## src/rtl/rv_pkg.sv

```systemverilog
// Shared RV64 definitions for the writeback stage: opcode and trap-cause
// constants, the trap-sequencing FSM state type and opcode classification helpers.
package rv_pkg;

  localparam int RV_XLEN = 64;

  localparam logic [6:0] OPC_LOAD    = 7'b0000011;
  localparam logic [6:0] OPC_OP      = 7'b0110011;
  localparam logic [6:0] OPC_OPIMM   = 7'b0010011;
  localparam logic [6:0] OPC_OP32    = 7'b0111011;
  localparam logic [6:0] OPC_OPIMM32 = 7'b0011011;
  localparam logic [6:0] OPC_LUI     = 7'b0110111;
  localparam logic [6:0] OPC_AUIPC   = 7'b0010111;
  localparam logic [6:0] OPC_JAL     = 7'b1101111;
  localparam logic [6:0] OPC_JALR    = 7'b1100111;
  localparam logic [6:0] OPC_SYSTEM  = 7'b1110011;
  localparam logic [6:0] OPC_STORE   = 7'b0100011;
  localparam logic [6:0] OPC_BRANCH  = 7'b1100011;
  localparam logic [6:0] OPC_FENCE   = 7'b0001111;

  localparam logic [31:0] INSN_ECALL = 32'h0000_0073;

  localparam logic [RV_XLEN-1:0] CAUSE_ILLEGAL    = 64'd2;
  localparam logic [RV_XLEN-1:0] CAUSE_ECALL_BASE = 64'd8;

  typedef enum logic {
    ST_IDLE  = 1'b0,
    ST_FLUSH = 1'b1
  } wb_state_e;

  function automatic logic opc_supported(input logic [6:0] opc);
    case (opc)
      OPC_LOAD, OPC_OP, OPC_OPIMM, OPC_OP32, OPC_OPIMM32, OPC_LUI, OPC_AUIPC,
      OPC_JAL, OPC_JALR, OPC_SYSTEM, OPC_STORE, OPC_BRANCH, OPC_FENCE: return 1'b1;
      default: return 1'b0;
    endcase
  endfunction

  // SYSTEM only writes rd for the CSR forms; ECALL/EBREAK share funct3 000.
  function automatic logic opc_writes_rd(input logic [6:0] opc, input logic [2:0] funct3);
    case (opc)
      OPC_LOAD, OPC_OP, OPC_OPIMM, OPC_OP32, OPC_OPIMM32, OPC_LUI, OPC_AUIPC,
      OPC_JAL, OPC_JALR: return 1'b1;
      OPC_SYSTEM:        return (funct3[1:0] != 2'b00);
      default:           return 1'b0;
    endcase
  endfunction

endpackage

```

## src/rtl/writeback_stage_if.sv

```systemverilog
// Writeback-stage bus: MEM-stage bundle in, writeback results out.
// WB_INSTRET exists only when WB_INSTRET_EN is defined.
interface writeback_stage_if;
  import rv_pkg::*;

  logic               MEM_V;
  logic [31:0]        MEM_IR;
  logic [RV_XLEN-1:0] MEM_NPC;
  logic [RV_XLEN-1:0] MEM_ALU_RESULT;
  logic [RV_XLEN-1:0] MEM_RDATA;
  logic [RV_XLEN-1:0] MEM_CSR_OLD;
  logic [RV_XLEN-1:0] MEM_CSR_SRC;
  logic [1:0]         PRIVILEGE;

  logic               WB_V;
  logic [31:0]        WB_IR;
  logic [RV_XLEN-1:0] WB_RFD;
  logic [RV_XLEN-1:0] WB_CSRFD;
  logic [RV_XLEN-1:0] WB_ALU_RESULT;
  logic [RV_XLEN-1:0] WB_MEM_RESULT;
  logic               WB_ST_REG;
  logic               WB_ST_CSR;
  logic               WB_CS;
  logic [RV_XLEN-1:0] WB_CAUSE;
  logic               WB_FLUSH;
`ifdef WB_INSTRET_EN
  logic [RV_XLEN-1:0] WB_INSTRET;
`endif

  modport master (
    output MEM_V, MEM_IR, MEM_NPC, MEM_ALU_RESULT, MEM_RDATA, MEM_CSR_OLD,
           MEM_CSR_SRC, PRIVILEGE,
    input  WB_V, WB_IR, WB_RFD, WB_CSRFD, WB_ALU_RESULT, WB_MEM_RESULT,
           WB_ST_REG, WB_ST_CSR, WB_CS, WB_CAUSE, WB_FLUSH
`ifdef WB_INSTRET_EN
    , input WB_INSTRET
`endif
  );

  modport slave (
    input  MEM_V, MEM_IR, MEM_NPC, MEM_ALU_RESULT, MEM_RDATA, MEM_CSR_OLD,
           MEM_CSR_SRC, PRIVILEGE,
    output WB_V, WB_IR, WB_RFD, WB_CSRFD, WB_ALU_RESULT, WB_MEM_RESULT,
           WB_ST_REG, WB_ST_CSR, WB_CS, WB_CAUSE, WB_FLUSH
`ifdef WB_INSTRET_EN
    , output WB_INSTRET
`endif
  );

endinterface

```

## src/rtl/load_extract.sv

```systemverilog
// Combinational load-data lane select and sign/zero extension from an aligned
// doubleword; misaligned addresses simply use the truncated lane.
module load_extract
  import rv_pkg::*;
(
  input  logic [2:0]         i_funct3,
  input  logic [2:0]         i_addr,
  input  logic [RV_XLEN-1:0] i_rdata,
  output logic [RV_XLEN-1:0] o_data
);

  logic [7:0]  w_byte;
  logic [15:0] w_half;
  logic [31:0] w_word;

  assign w_byte = i_rdata[{i_addr, 3'b000} +: 8];
  assign w_half = i_rdata[{i_addr[2:1], 4'b0000} +: 16];
  assign w_word = i_rdata[{i_addr[2], 5'b00000} +: 32];

  always_comb begin
    o_data = i_rdata;
    case (i_funct3)
      3'b000:  o_data = {{(RV_XLEN-8){w_byte[7]}}, w_byte};
      3'b100:  o_data = {{(RV_XLEN-8){1'b0}}, w_byte};
      3'b001:  o_data = {{(RV_XLEN-16){w_half[15]}}, w_half};
      3'b101:  o_data = {{(RV_XLEN-16){1'b0}}, w_half};
      3'b010:  o_data = {{(RV_XLEN-32){w_word[31]}}, w_word};
      3'b110:  o_data = {{(RV_XLEN-32){1'b0}}, w_word};
      default: o_data = i_rdata;
    endcase
  end

endmodule

```

## src/rtl/writeback_stage.sv

```systemverilog
// RV64 writeback stage: registers the MEM bundle into the writeback bus and
// sequences trap entry with a flush FSM. Define WB_INSTRET_EN for WB_INSTRET.
module writeback_stage
  import rv_pkg::*;
#(
  parameter int FLUSH_CYCLES = 3,
  parameter int XLEN         = 64
) (
  input logic              CLK,
  input logic              RESET_N,
  writeback_stage_if.slave bus
);

  localparam logic [3:0] FLUSH_LOAD = 4'(FLUSH_CYCLES - 1);

  logic [6:0]      w_opcode;
  logic [4:0]      w_rd;
  logic [4:0]      w_rs1;
  logic [2:0]      w_funct3;
  logic [XLEN-1:0] w_load_data;

  assign w_opcode = bus.MEM_IR[6:0];
  assign w_rd     = bus.MEM_IR[11:7];
  assign w_funct3 = bus.MEM_IR[14:12];
  assign w_rs1    = bus.MEM_IR[19:15];

  load_extract u_load_extract (
    .i_funct3 (w_funct3),
    .i_addr   (bus.MEM_ALU_RESULT[2:0]),
    .i_rdata  (bus.MEM_RDATA),
    .o_data   (w_load_data)
  );

  wb_state_e       r_state;
  wb_state_e       w_state_nxt;
  logic [3:0]      r_cnt;
  logic [3:0]      w_cnt_nxt;

  logic            w_is_csr;
  logic            w_is_ecall;
  logic            w_acc;
  logic            w_trap;
  logic            w_commit;
  logic            w_st_reg;
  logic            w_st_csr;
  logic [XLEN-1:0] w_cause;
  logic [XLEN-1:0] w_rfd;
  logic [XLEN-1:0] w_csr_new;

  // NOTE: every always_comb output gets a default first, so no path infers a latch.
  always_comb begin
    w_is_csr   = (w_opcode == OPC_SYSTEM) && (w_funct3[1:0] != 2'b00);
    w_is_ecall = (bus.MEM_IR == INSN_ECALL);
    w_acc      = bus.MEM_V && (r_state == ST_IDLE);
    w_trap     = w_acc && (w_is_ecall || !opc_supported(w_opcode));
    w_commit   = w_acc && !w_trap;
    w_st_reg   = w_commit && opc_writes_rd(w_opcode, w_funct3) && (w_rd != 5'd0);
    // CSRRS/CSRRC with rs1/uimm = 0 are pure reads and must not write the CSR.
    w_st_csr   = w_commit && w_is_csr && !(w_funct3[1] && (w_rs1 == 5'd0));
    w_cause    = w_is_ecall ? (CAUSE_ECALL_BASE + {{(XLEN-2){1'b0}}, bus.PRIVILEGE})
                            : CAUSE_ILLEGAL;

    w_rfd = bus.MEM_ALU_RESULT;
    if (w_opcode == OPC_LOAD) begin
      w_rfd = w_load_data;
    end else if ((w_opcode == OPC_JAL) || (w_opcode == OPC_JALR)) begin
      w_rfd = bus.MEM_NPC;
    end else if ((w_opcode == OPC_SYSTEM) && (w_funct3 != 3'b000)) begin
      w_rfd = bus.MEM_CSR_OLD;
    end

    w_csr_new = bus.MEM_CSR_OLD;
    case (w_funct3[1:0])
      2'b01:   w_csr_new = bus.MEM_CSR_SRC;
      2'b10:   w_csr_new = bus.MEM_CSR_OLD | bus.MEM_CSR_SRC;
      2'b11:   w_csr_new = bus.MEM_CSR_OLD & ~bus.MEM_CSR_SRC;
      default: w_csr_new = bus.MEM_CSR_OLD;
    endcase
  end

  always_comb begin
    w_state_nxt = r_state;
    w_cnt_nxt   = r_cnt;
    case (r_state)
      ST_IDLE: begin
        if (w_trap) begin
          w_state_nxt = ST_FLUSH;
          w_cnt_nxt   = FLUSH_LOAD;
        end
      end
      ST_FLUSH: begin
        if (r_cnt == 4'd0) begin
          w_state_nxt = ST_IDLE;
        end else begin
          w_cnt_nxt = r_cnt - 4'd1;
        end
      end
    endcase
  end

  // NOTE: state and outputs use <= so every register samples pre-edge values.
  always_ff @(posedge CLK or negedge RESET_N) begin
    if (!RESET_N) begin
      r_state <= ST_IDLE;
      r_cnt   <= 4'd0;
    end else begin
      r_state <= w_state_nxt;
      r_cnt   <= w_cnt_nxt;
    end
  end

  logic            r_v;
  logic [31:0]     r_ir;
  logic [XLEN-1:0] r_rfd;
  logic [XLEN-1:0] r_csrfd;
  logic [XLEN-1:0] r_alu;
  logic [XLEN-1:0] r_mem;
  logic            r_st_reg;
  logic            r_st_csr;
  logic            r_cs;
  logic [XLEN-1:0] r_cause;
  logic            r_flush;

  always_ff @(posedge CLK or negedge RESET_N) begin
    if (!RESET_N) begin
      r_v      <= 1'b0;
      r_ir     <= '0;
      r_rfd    <= '0;
      r_csrfd  <= '0;
      r_alu    <= '0;
      r_mem    <= '0;
      r_st_reg <= 1'b0;
      r_st_csr <= 1'b0;
      r_cs     <= 1'b0;
      r_cause  <= '0;
      r_flush  <= 1'b0;
    end else begin
      r_v      <= w_acc;
      r_ir     <= bus.MEM_IR;
      r_rfd    <= w_rfd;
      r_csrfd  <= w_csr_new;
      r_alu    <= bus.MEM_ALU_RESULT;
      r_mem    <= w_load_data;
      r_st_reg <= w_st_reg;
      r_st_csr <= w_st_csr;
      r_cs     <= w_trap;
      r_flush  <= (w_state_nxt == ST_FLUSH);
      if (w_trap) begin
        r_cause <= w_cause;
      end
    end
  end

  assign bus.WB_V          = r_v;
  assign bus.WB_IR         = r_ir;
  assign bus.WB_RFD        = r_rfd;
  assign bus.WB_CSRFD      = r_csrfd;
  assign bus.WB_ALU_RESULT = r_alu;
  assign bus.WB_MEM_RESULT = r_mem;
  assign bus.WB_ST_REG     = r_st_reg;
  assign bus.WB_ST_CSR     = r_st_csr;
  assign bus.WB_CS         = r_cs;
  assign bus.WB_CAUSE      = r_cause;
  assign bus.WB_FLUSH      = r_flush;

`ifdef WB_INSTRET_EN
  logic [XLEN-1:0] r_instret;

  // Counts retirements as seen on the registered bus, so it trails WB_V by a cycle.
  always_ff @(posedge CLK or negedge RESET_N) begin
    if (!RESET_N) begin
      r_instret <= '0;
    end else if (r_v && !r_cs) begin
      r_instret <= r_instret + {{(XLEN-1){1'b0}}, 1'b1};
    end
  end

  assign bus.WB_INSTRET = r_instret;
`endif

endmodule

```

## src/flat_wrapper.sv

```systemverilog
// flat-port wrapper written by rule: the top's interface ports become plain ports
module writeback_stage_flat import rv_pkg::*;
#(
  parameter int FLUSH_CYCLES = 3,
  parameter int XLEN         = 64
)
  (CLK, RESET_N, bus_MEM_V, bus_MEM_IR, bus_MEM_NPC, bus_MEM_ALU_RESULT, bus_MEM_RDATA, bus_MEM_CSR_OLD, bus_MEM_CSR_SRC, bus_PRIVILEGE, bus_WB_V, bus_WB_IR, bus_WB_RFD, bus_WB_CSRFD, bus_WB_ALU_RESULT, bus_WB_MEM_RESULT, bus_WB_ST_REG, bus_WB_ST_CSR, bus_WB_CS, bus_WB_CAUSE, bus_WB_FLUSH);
  writeback_stage_if bus_i ();
  input logic CLK;
  input logic RESET_N;
  input wire logic [$bits(bus_i.MEM_V)-1:0] bus_MEM_V;
  input wire logic [$bits(bus_i.MEM_IR)-1:0] bus_MEM_IR;
  input wire logic [$bits(bus_i.MEM_NPC)-1:0] bus_MEM_NPC;
  input wire logic [$bits(bus_i.MEM_ALU_RESULT)-1:0] bus_MEM_ALU_RESULT;
  input wire logic [$bits(bus_i.MEM_RDATA)-1:0] bus_MEM_RDATA;
  input wire logic [$bits(bus_i.MEM_CSR_OLD)-1:0] bus_MEM_CSR_OLD;
  input wire logic [$bits(bus_i.MEM_CSR_SRC)-1:0] bus_MEM_CSR_SRC;
  input wire logic [$bits(bus_i.PRIVILEGE)-1:0] bus_PRIVILEGE;
  output wire logic [$bits(bus_i.WB_V)-1:0] bus_WB_V;
  output wire logic [$bits(bus_i.WB_IR)-1:0] bus_WB_IR;
  output wire logic [$bits(bus_i.WB_RFD)-1:0] bus_WB_RFD;
  output wire logic [$bits(bus_i.WB_CSRFD)-1:0] bus_WB_CSRFD;
  output wire logic [$bits(bus_i.WB_ALU_RESULT)-1:0] bus_WB_ALU_RESULT;
  output wire logic [$bits(bus_i.WB_MEM_RESULT)-1:0] bus_WB_MEM_RESULT;
  output wire logic [$bits(bus_i.WB_ST_REG)-1:0] bus_WB_ST_REG;
  output wire logic [$bits(bus_i.WB_ST_CSR)-1:0] bus_WB_ST_CSR;
  output wire logic [$bits(bus_i.WB_CS)-1:0] bus_WB_CS;
  output wire logic [$bits(bus_i.WB_CAUSE)-1:0] bus_WB_CAUSE;
  output wire logic [$bits(bus_i.WB_FLUSH)-1:0] bus_WB_FLUSH;
  assign bus_i.MEM_V = bus_MEM_V;
  assign bus_i.MEM_IR = bus_MEM_IR;
  assign bus_i.MEM_NPC = bus_MEM_NPC;
  assign bus_i.MEM_ALU_RESULT = bus_MEM_ALU_RESULT;
  assign bus_i.MEM_RDATA = bus_MEM_RDATA;
  assign bus_i.MEM_CSR_OLD = bus_MEM_CSR_OLD;
  assign bus_i.MEM_CSR_SRC = bus_MEM_CSR_SRC;
  assign bus_i.PRIVILEGE = bus_PRIVILEGE;
  assign bus_WB_V = bus_i.WB_V;
  assign bus_WB_IR = bus_i.WB_IR;
  assign bus_WB_RFD = bus_i.WB_RFD;
  assign bus_WB_CSRFD = bus_i.WB_CSRFD;
  assign bus_WB_ALU_RESULT = bus_i.WB_ALU_RESULT;
  assign bus_WB_MEM_RESULT = bus_i.WB_MEM_RESULT;
  assign bus_WB_ST_REG = bus_i.WB_ST_REG;
  assign bus_WB_ST_CSR = bus_i.WB_ST_CSR;
  assign bus_WB_CS = bus_i.WB_CS;
  assign bus_WB_CAUSE = bus_i.WB_CAUSE;
  assign bus_WB_FLUSH = bus_i.WB_FLUSH;
  writeback_stage #(.FLUSH_CYCLES(FLUSH_CYCLES), .XLEN(XLEN)) u_core (.CLK(CLK), .RESET_N(RESET_N), .bus(bus_i));
endmodule
```

## config.mk

```make
export PLATFORM = asap7
export DESIGN_NAME = writeback_stage_flat
export DESIGN_NICKNAME = d
export VERILOG_FILES = /design/src/rtl/rv_pkg.sv /design/src/rtl/writeback_stage_if.sv /design/src/rtl/load_extract.sv /design/src/rtl/writeback_stage.sv /design/src/flat_wrapper.sv
export SDC_FILE = /design/constraint.sdc
export NUM_CORES = 1
export LEC_CHECK = 0
export BUFFER_PORTS_ARGS = -buffer_cell BUFx2_ASAP7_75t_R
export CORE_AREA = 1 1 23.8 24
export CORNER = BC
export CTS_CLUSTER_DIAMETER = 8
export DETAILED_ROUTE_END_ITERATION = 10
export DIE_AREA = 0 0 24.8 25
export PLACE_DENSITY = 0.74
export SKIP_LAST_GASP = 1
export SYNTH_ARGS = -nofsm -noshare
export SYNTH_HDL_FRONTEND = slang
export SYNTH_SLANG_ARGS = --single-unit
```

## constraint.sdc

```tcl
# times in ps, capacitances in fF
create_clock -name CLK -period 210 [get_ports CLK]
set_clock_uncertainty 5 [all_clocks]
set_input_delay 10.5 -clock CLK [delete_from_list [all_inputs] [get_ports CLK]]
set_output_delay 10.5 -clock CLK [all_outputs]
set_load 3 [all_outputs]
```

==> results.yml, run 1 <==
outcome:
  outcome: "finished, violations left"
  violations: "hold timing"
synthesis:
  synth.distinct_cells: 36
  syn_area_per_cell_sq_um: 0.134
  yosysWarnings: 1
  ys_ff_latch: 300
  seq_area_frac_synth: 0.490
  ys_async_sr_fraction: 1.00
  syn_inst: 1736
  syn-cell-area_sq_um: 232
  synth_ff_type: "DFFASRHQNx1"
layout:
  final_cells: 4120
  regArea_sq_um: 114
  post-route-util: 0.776
  fillers: 1683
  multiInputGateArea_sq_um: 88.2
  syn2layout_area_growth_pct: 72.5
  fin_nets: 4289
  drive_gt1_frac: 0.594
  antennaDiodeCount: 0
critical_path:
  cp_common_cell: "BUFx2"
  crit_family: "buffers and inverters"
  worstPathArrival_ps: 267
  worstPathCellList: "BUFx2, BUFx2, BUFx2, BUFx2, BUFx2, BUFx2, OR5x1, OR5x1, OR2x2, AO21x1, INVx1, BUFx3, OAI22x1, BUFx2"
  worstSetupStartpointType: "input port"
  cp-end-kind: "flip-flop"
  path_buf_inv: 9
  ff2ff_setup_slack_ps: 17
  critPathKind: "input port to flip-flop"
  slowest_stage: "OR5x1"
  cp.required_ps: 270
  max_stage_delay_ps: 39
  cp_max_fo: 4
clock_network:
  postCtsSetupRepairBufs: 0
  cts_tree: "done"
  clock_path_buffers: 3
  clock-sinks: 300
  clkLatencyLatePin_ps: 74
  htree_levels: 1
  cts_buffers: 26
  clock-root-buffer: "BUFx8"
  path_clk_slew_ps: 12
timing:
  whs_ps: -36.5
  rsz0062_at_grt: "false"
  tightest_slew_ps: 192
  final-max-slew-violation-count: 0
  hold_viol: 94
  finalCritPeriodShare: 0.983
  relSlewSlack: 0.401
  setup_violations: 0
  finalCriticalPeriod_ps: 206
  fin_tns_setup_ps: 0
  max_freq_mhz: 4840
drt:
  wl_m4_um: 2090
  routedWlPerCell_um: 2.72
  antenna_left: 0
  routed_wl_um: 11200
  vias: 28852
  dr_wl_m3_um: 5550
  drt-initial-drc-count: 670
  route.detailed.drc: 0
  wl_m2_um: 2800
  drt_pass1_iterations: 4
  viasPerCell: 7.00
run:
  max-cap-violations: 0
pwr:
  leakagePower_nw: 201
  powerDensity_mw_per_mm2: 16200
  ir_drop_uv: 7960
grt:
  track_usage: 0.160
  grt_max_degree: 70
  grtUsagem2: 0.326
  grt_first_pass_wirelength_um: 12400
  grt_pass1_vias: 21876
  use_m3: 0.332
  m4_usage: 0.0691
  grt-ovfl-total: 0
  busiest_layer: "M3"
place:
  dp_hpwl_um: 6190
  port_buffers: 652
  place_congestion: 0.623
  placedCellCount: 2811
die:
  initial_core_util: 0.450
  die_h_um: 25
  die_area_sq_um: 620
  die_width_um: 24.8
  coreArea_sq_um: 516
  io_pins: 714
  fp-row-count: 84
min_path:
  hp-class: "input port to flip-flop"
-- layout by cell type (no fill, tap or decap), drive strengths merged, types with 4 or more instances in the layout --
cell type,instances
AND2,95
AND3,52
AND4,4
AO21,189
AO22,65
AO221,8
AO222,9
AO32,8
AOI21,71
BUF,2006
CKINVDC,10
DFFASRHQN,300
INV,406
NAND2,97
NOR2,6
OA21,67
OA211,88
OAI21,16
OR2,29
OR3,44
OR5,4
TIEHI,300
TIELO,61
-- layer usage --
metal | part of all wire | vias to the layer above
M1 | - | 9569
M2 | 0.25 | 14652
M3 | 0.49 | 3909
M4 | 0.19 | 704
M5 | 0.068 | 12
M6 | 0.00027 | 6
M7 | 0.00036 | -
-- flip-flops by register name, summed over array words and instances, names as in the netlist --
name                      flops
u_core.bus.WB_ALU_RESULT     64
u_core.bus.WB_CAUSE           3
u_core.bus.WB_CS              1
u_core.bus.WB_CSRFD          64
u_core.bus.WB_IR             32
u_core.bus.WB_MEM_RESULT     64
u_core.bus.WB_RFD            64
u_core.bus.WB_ST_CSR          1
u_core.bus.WB_ST_REG          1
u_core.bus.WB_V               1
u_core.r_cnt                  4
u_core.r_state                1
-- worst paths after layout --
kind,from,endpoint,depth (start not counted)
worst max register to register,u_core.r_state$_DFF_PN0_,u_core.bus.WB_CAUSE[0]$_DFFE_PN0P_,8
max in group asynchronous,RESET_N,u_core.bus.WB_IR[3]$_DFF_PN0_,7
worst max-delay path,bus_MEM_IR[7],u_core.bus.WB_CAUSE[0]$_DFFE_PN0P_,14
worst min-delay path,bus_MEM_CSR_OLD[28],u_core.bus.WB_CSRFD[28]$_DFF_PN0_,3
min in group asynchronous,RESET_N,u_core.bus.WB_ALU_RESULT[12]$_DFF_PN0_,6
worst min register to register,u_core.bus.WB_CAUSE[3]$_DFFE_PN0P_,u_core.bus.WB_CAUSE[3]$_DFFE_PN0P_,1
-- final cells by class --
cell class                 count  share of cell area
tie                          361              0.0395
clock inverter                18              0.0109
sequential                   300               0.284
inverter                     398              0.0435
multi-input combinational    869               0.221
tap                          168              0.0122
clock buffer                  30              0.0219
timing repair buffer        1976               0.367
-- power by group --
part           switching (mW)  total [mW]  internal [mW]
Sequential             0.0857        1.98           1.89
Clock                    1.08        2.36           1.27
Combinational            1.06        2.16           1.10
-- what timing repair did --
action / CTS / global route
hold endpoints to repair: 551 / 270
hold buffers: 573 / 688
setup endpoints to repair: 0 / 0
-- Yosys cell counts, types with 4 or more instances --
cell | count | area (sq um)
OAI21x1 | 16 | 1.87
BUFx2 | 161 | 11.7
AO221x1 | 7 | 1.02
OA211x2 | 88 | 10.3
OR5x1 | 4 | 0.467
AO32x1 | 8 | 0.933
BUFx6f | 5 | 0.729
NOR2x1 | 6 | 0.525
AND4x1 | 4 | 0.408
OA21x2 | 67 | 6.84
AOI21x1 | 71 | 8.28
AND3x1 | 52 | 4.55
DFFASRHQNx1 | 300 | 114
OR2x2 | 29 | 2.54
AO21x1 | 189 | 16.5
AO22x1 | 65 | 8.53
NAND2x1 | 97 | 8.49
AND2x2 | 95 | 8.31
OR3x2 | 30 | 3.06
OR3x1 | 14 | 1.22
INVx1 | 398 | 17.4
AO222x2 | 9 | 1.57
-- worst reg2reg max path: cells and delay by family (launching register included) --
family	cells	stage delay, ps
AO/OA/AOI/OAI	2	26
buffers and inverters	5	78
flip-flops	1	51
AND/OR/NAND/NOR	1	21
-- through the flow --
step           hold WS (ps)  worst slack (ps)  power, mW  cell area (sq um)
4_1_cts               -51.7              13.8       6.00                350
6_report              -36.5              3.60       6.49                400
3_5_place_dp           7.31              1.15       3.45                295
2_1_floorplan         -11.4              15.9       2.89                248
3_3_place_gp           7.20              4.01       3.44                295
5_1_grt               -39.9              4.39       6.58                400
-- logic make-up (layout without fill, tap and decap cells) --
family	count (synthesis)	count (layout)	synth area share
flops	300	300	0.490
other cells	2	361	0.000377
simple gates	339	339	0.132
xor+xnor	1	1	0.000692
buf+inv	565	2422	0.129
compound gates	529	529	0.247
No activity file was read; power rests on OpenSTA's default activity.
==> run 2, diff against run 1 <==
--- a/config.mk
+++ b/config.mk
@@ -12,6 +12,7 @@
 export DETAILED_ROUTE_END_ITERATION = 10
 export DIE_AREA = 0 0 24.8 25
 export PLACE_DENSITY = 0.74
+export SETUP_SLACK_MARGIN = 20.0
 export SKIP_LAST_GASP = 1
 export SYNTH_ARGS = -nofsm -noshare
 export SYNTH_HDL_FRONTEND = slang
==> results.yml, run 2 (same netlist as run 1, synthesis figures left out) <==
outcome:
  outcome: "finished, violations left"
  violations: "hold timing"
pwr:
  leakagePower_nw: 204
  p_total_mw: 6.63
  ir_drop_uv: 7300
  powerDensity_mw_per_mm2: 16500
place:
  port_buffers: 652
  place_worst_setup_slack_ps: -1.35
  place_congestion: 0.611
  place_area_sq_um: 295
  placedCellCount: 2816
  dp_hpwl_um: 6240
layout:
  syn2layout_area_growth_pct: 73.0
  mostFrequentLayoutCells: "BUFx2, INVx1, DFFASRHQNx1, TIEHIx1, AO21x1"
  final_cells: 4138
  multiInputGateArea_sq_um: 88.2
  regArea_sq_um: 114
  antennaDiodeCount: 0
  final_common_cell: "BUFx2"
  post-route-util: 0.778
  fin_nets: 4306
  final_cell_area_sq_um: 401
  fillers: 1771
  drive_gt1_frac: 0.597
timing:
  final-max-slew-violation-count: 0
  tightest_slew_ps: 262
  hold_viol: 94
  rsz0062_at_grt: "false"
  finalCritPeriodShare: 0.918
  finalCriticalPeriod_ps: 193
  fin_ws_ps: 17.2
  whs_ps: -45.1
  max_freq_mhz: 5190
  relSlewSlack: 0.181
  setup_violations: 0
drt:
  drt-initial-drc-count: 649
  antenna_left: 0
  route.detailed.drc: 0
  drt_pass1_iterations: 5
  viasPerCell: 6.98
  vias: 28870
  routed_wl_um: 11100
  routedWlPerCell_um: 2.69
critical_path:
  worstSetupStartpointType: "flip-flop"
  r2r_cells: 8
  critPathKind: "flip-flop to flip-flop"
  r2r-end: "u_core.bus.WB_CAUSE[0]$_DFFE_PN0P_"
  cp_max_fo: 4
  worstPathArrival_ps: 248
  ff2ff_setup_slack_ps: 17
  cp.required_ps: 265
  cp-end-kind: "flip-flop"
  r2r-start: "u_core.r_state$_DFF_PN0_"
grt:
  grt-ovfl-total: 0
  grt_max_degree: 66
  grt_first_pass_wirelength_um: 12400
  grt_pass1_vias: 21846
  track_usage: 0.161
clock_network:
  clock-sinks: 300
  clkLatencyLatePin_ps: 76
  path_clk_slew_ps: 14
  clock-root-buffer: "BUFx8"
  cts_tree: "done"
  htree_levels: 1
  cts_buffers: 28
  clock_path_buffers: 3
die:
  coreArea_sq_um: 516
  die_width_um: 24.8
  initial_core_util: 0.450
  die_area_sq_um: 620
  die_h_um: 25
  io_pins: 714
  fp-row-count: 84
run:
  max-cap-violations: 0
min_path:
  hp-class: "input port to flip-flop"
  hold_start: "bus_MEM_IR[30]"
  min_path_cells: 3
  holdPathEnd: "u_core.bus.WB_IR[30]$_DFF_PN0_"
==> run 2: metrics by stage <==
step	TNS, ps	hold slack (ps)
2_1_floorplan	0	-11.4
3_3_place_gp	0	7.28
3_5_place_dp	-1.35	7.35
4_1_cts	0	-60.7
5_1_grt	0	-50.5
6_report	0	-45.1
==> run 2: routing by layer <==
metal | part of all wire | wire length [um] | track usage | vias up
M7 | 0.00027 | 3 | 0.000545 | -
M2 | 0.26 | 2850 | 0.329 | 14497
M1 | - | - | - | 9604
M4 | 0.19 | 2100 | 0.0692 | 778
M6 | 0.00054 | 6 | 0 | 2
M5 | 0.077 | 861 | 0.0656 | 14
M3 | 0.48 | 5320 | 0.326 | 3975
==> run 2: final cells by class <==
type / count / share of cell area
Tap cell: 168 / 0.0122
Multi-Input combinational cell: 869 / 0.220
Tie cell: 361 / 0.0394
Clock inverter: 14 / 0.00734
Sequential cell: 300 / 0.283
Inverter: 398 / 0.0435
Timing Repair Buffer: 1991 / 0.369
Clock buffer: 37 / 0.0254
==> run 2: timing repair <==
| action | CTS | global route |
|---|---|---|
| gates resized for setup | 1 | 1 |
| pin swaps | 0 | 1 |
| hold endpoints to repair | 561 | 276 |
| setup buffers | 0 | 1 |
| setup endpoints to repair | 1 | 1 |
| hold buffers | 577 | 693 |
==> run 2: power by group <==
group | total, mW | internal (mW) | switching, mW | leakage [nW]
registers | 1.98 | 1.89 | 0.0873 | 35.1
clock network | 2.48 | 1.44 | 1.04 | 11.6
logic | 2.17 | 1.11 | 1.06 | 157
total | 6.63 | 4.44 | 2.19 | 204
==> run 2: worst max-delay path by stage <==
stage          depth (start not counted)                      from                            endpoint  slack [ps]
6_report                               8  u_core.r_state$_DFF_PN0_  u_core.bus.WB_CAUSE[0]$_DFFE_PN0P_          17
3_5_place_dp                           8     bus_MEM_ALU_RESULT[1]     u_core.bus.WB_RFD[15]$_DFF_PN0_          -1
3_3_place_gp                           8     bus_MEM_ALU_RESULT[1]     u_core.bus.WB_RFD[15]$_DFF_PN0_           1
2_1_floorplan                          9            bus_MEM_IR[12]     u_core.bus.WB_RFD[10]$_DFF_PN0_          17
5_1_grt                                8  u_core.r_state$_DFF_PN0_  u_core.bus.WB_CAUSE[0]$_DFFE_PN0P_          16
4_1_cts                                2  u_core.r_state$_DFF_PN0_                        bus_WB_FLUSH          27
==> run 2: worst max-delay path: stages, from the launching register on <==
cell	delay, ps
DFFASRHQNx1	53
AND2x2	22
BUFx2	18
INVx2	7
AO21x1	16
INVx2	10
BUFx3	18
OAI22x1	10
BUFx2	16
==> run 3, diff against run 2 <==
--- a/config.mk
+++ b/config.mk
@@ -5,13 +5,14 @@
 export SDC_FILE = /design/constraint.sdc
 export NUM_CORES = 1
 export LEC_CHECK = 0
+export ABC_AREA = 1
 export BUFFER_PORTS_ARGS = -buffer_cell BUFx2_ASAP7_75t_R
-export CORE_AREA = 1 1 23.8 24
+export CORE_AREA = 1 1 23.7 23.9
 export CORNER = BC
 export CTS_CLUSTER_DIAMETER = 8
 export DETAILED_ROUTE_END_ITERATION = 10
-export DIE_AREA = 0 0 24.8 25
-export PLACE_DENSITY = 0.74
+export DIE_AREA = 0 0 24.7 24.9
+export PLACE_DENSITY = 0.75
 export SETUP_SLACK_MARGIN = 20.0
 export SKIP_LAST_GASP = 1
 export SYNTH_ARGS = -nofsm -noshare
==> results.yml, run 3 <==
clock_network:
  cts_buffers: 26
  clock_path_buffers: 3
  htree_levels: 1
  path_clk_slew_ps: 12
  clock-sinks: 300
  cts_tree: "done"
  clkLatencyLatePin_ps: 72
  clock-root-buffer: "BUFx8"
synthesis:
  syn_inst: 1664
  synth.distinct_cells: 30
  synth_ff_type: "DFFASRHQNx1"
  yosysWarnings: 1
  syn-cell-area_sq_um: 230
  ys_ff_latch: 300
  syn_area_per_cell_sq_um: 0.138
  synth_most_common_cell: "INVx1"
  synthTopCellsByArea: "DFFASRHQNx1, INVx1, NAND2x1"
  ys_async_sr_fraction: 1.00
  yosysTopAreaCell: "DFFASRHQNx1"
  synth_top_area_share: 0.494
  synth_commonest_cells: "INVx1, DFFASRHQNx1, BUFx2"
  seq_area_frac_synth: 0.494
timing:
  finalCritPeriodShare: 0.883
  setup_violations: 0
  tightest_slew_ps: 187
  rsz0062_at_grt: "false"
  whs_ps: -41.6
  final-max-slew-violation-count: 0
  max_freq_mhz: 5390
  finalCriticalPeriod_ps: 185
  hold_viol: 151
  fin_tns_setup_ps: 0
  relSlewSlack: 0.414
layout:
  mostFrequentLayoutCells: "BUFx2, INVx1, DFFASRHQNx1, TIEHIx1, NAND2x1"
  drive_gt1_frac: 0.575
  regArea_sq_um: 114
  syn2layout_area_growth_pct: 73.6
  antennaDiodeCount: 0
  multiInputGateArea_sq_um: 88.5
  post-route-util: 0.779
  fillers: 1825
  final_common_cell: "BUFx2"
  fin_nets: 4218
  final_cell_area_sq_um: 400
die:
  die_width_um: 24.7
  initial_core_util: 0.449
  die_area_sq_um: 615
  coreArea_sq_um: 513
  io_pins: 714
  die_h_um: 24.9
  fp-row-count: 84
grt:
  grt_max_degree: 58
  grt_pass1_vias: 21668
  track_usage: 0.164
  grt-ovfl-total: 0
  grt_first_pass_wirelength_um: 12500
critical_path:
  critPathKind: "input port to flip-flop"
  worstPathCellList: "BUFx2, BUFx2, BUFx2, BUFx3, NOR2x1, AOI211x1, OAI21x1, NOR2x1, INVx2, NAND2x1, OAI21x1, NAND2x1, BUFx2"
  slowest_stage: "INVx2"
  cp.required_ps: 261
  max_stage_delay_ps: 28
  worstPathArrival_ps: 237
  cp_max_fo: 16
  cp_common_cell: "BUFx2"
  cp-end-kind: "flip-flop"
  worstSetupStartpointType: "input port"
drt:
  drt_pass1_iterations: 4
  routedWlPerCell_um: 2.74
  dr_wl_m3_um: 5480
  drt-initial-drc-count: 500
  routed_wl_um: 11100
  vias: 27770
  viasPerCell: 6.86
  wl_m2_um: 2810
  route.detailed.drc: 0
  wl_m4_um: 1850
  antenna_left: 0
run:
  max-cap-violations: 0
place:
  place_congestion: 0.623
  port_buffers: 652
  dp_hpwl_um: 6210
  place_area_sq_um: 295
min_path:
  hp-class: "input port to flip-flop"
outcome:
  violations: "hold timing"
  outcome: "finished, violations left"
pwr:
  p_total_mw: 6.45
  ir_drop_uv: 8370
  leakagePower_nw: 202
  powerDensity_mw_per_mm2: 16100
[run 3: cell count changes in the layout (fill, tap and decap cells not counted), sizes merged, moves of 61 or more]
cell | before | now
AOI21 | 71 | 10
AO22 | 65 | 0
AO21 | 189 | 73
OAI21 | 16 | 98
AND2 | 95 | 34
OA211 | 88 | 1
AOI22 | 1 | 80
[run 3: logic make-up after synthesis]
logic type	Yosys count	synth area share
flops	300	0.494
buf+inv	529	0.123
simple gates	394	0.163
other cells	2	0.000380
compound gates	439	0.220
[run 3: layout make-up]
| class | count | share of cell area |
|---|---|---|
| repair buffers | 1971 | 0.367 |
| inverters | 368 | 0.0405 |
| multi-input cells | 833 | 0.221 |
| flip-flops and latches | 300 | 0.284 |
| well taps | 168 | 0.0122 |
| clock buffers | 26 | 0.0198 |
| tie cells | 361 | 0.0395 |
| clock inverters | 22 | 0.0154 |
[run 3: final timing paths]
path                            slack [ps]                         from  cells after the start                               endpoint
worst max-delay path                    25        bus_MEM_ALU_RESULT[1]                     13        u_core.bus.WB_RFD[18]$_DFF_PN0_
worst min-delay path                   -42                bus_MEM_IR[4]                      3          u_core.bus.WB_IR[4]$_DFF_PN0_
worst max register to register          35     u_core.r_state$_DFF_PN0_                      7     u_core.bus.WB_CAUSE[0]$_DFFE_PN0P_
worst min register to register          34  u_core.r_cnt[3]$_DFFE_PN0P_                      1            u_core.r_cnt[3]$_DFFE_PN0P_
max in group asynchronous               73                      RESET_N                      6         u_core.bus.WB_IR[19]$_DFF_PN0_
min in group asynchronous              0.1                      RESET_N                      5  u_core.bus.WB_MEM_RESULT[5]$_DFF_PN0_
[run 3: report_power, final]
group,switching [mW],internal [mW]
Combinational,1.11,1.04
Sequential,0.0845,1.89
Clock,1.13,1.20
Total,2.32,4.13
[run 3: what timing repair did]
item / in CTS / in global routing
hold buffers: 563 / 676
resized for setup: 0 / 0
setup buffers: 0 / 3
endpoints found under the setup margin: 0 / 1
endpoints found under the hold margin: 600 / 300
[run 3: worst max-delay path: cells and delay by family]
family          cells  cell delay, ps
buf+inv             6             116
simple gates        4              60
compound gates      3              39
[run 3: metrics by stage]
| step | hold slack (ps) | std cells | worst slack (ps) |
|---|---|---|---|
| 2_1_floorplan | -11.4 | 2023 | 23.9 |
| 3_3_place_gp | 7.42 | 2759 | 3.38 |
| 3_5_place_dp | 7.46 | 2759 | 1.94 |
| 4_1_cts | -59.9 | 3370 | 22.5 |
| 5_1_grt | -45.0 | 4049 | 21.8 |
| 6_report | -41.6 | 4049 | 24.6 |
[run 3: per-layer routing]
metal  track usage  vias up  share of wire
M7               0        -        0.00027
M6               0        2        0.00027
M5          0.0667       11          0.085
M4          0.0720      808           0.17
M3           0.337     3492           0.49
M2           0.331    14165           0.25
M1               -     9292              -
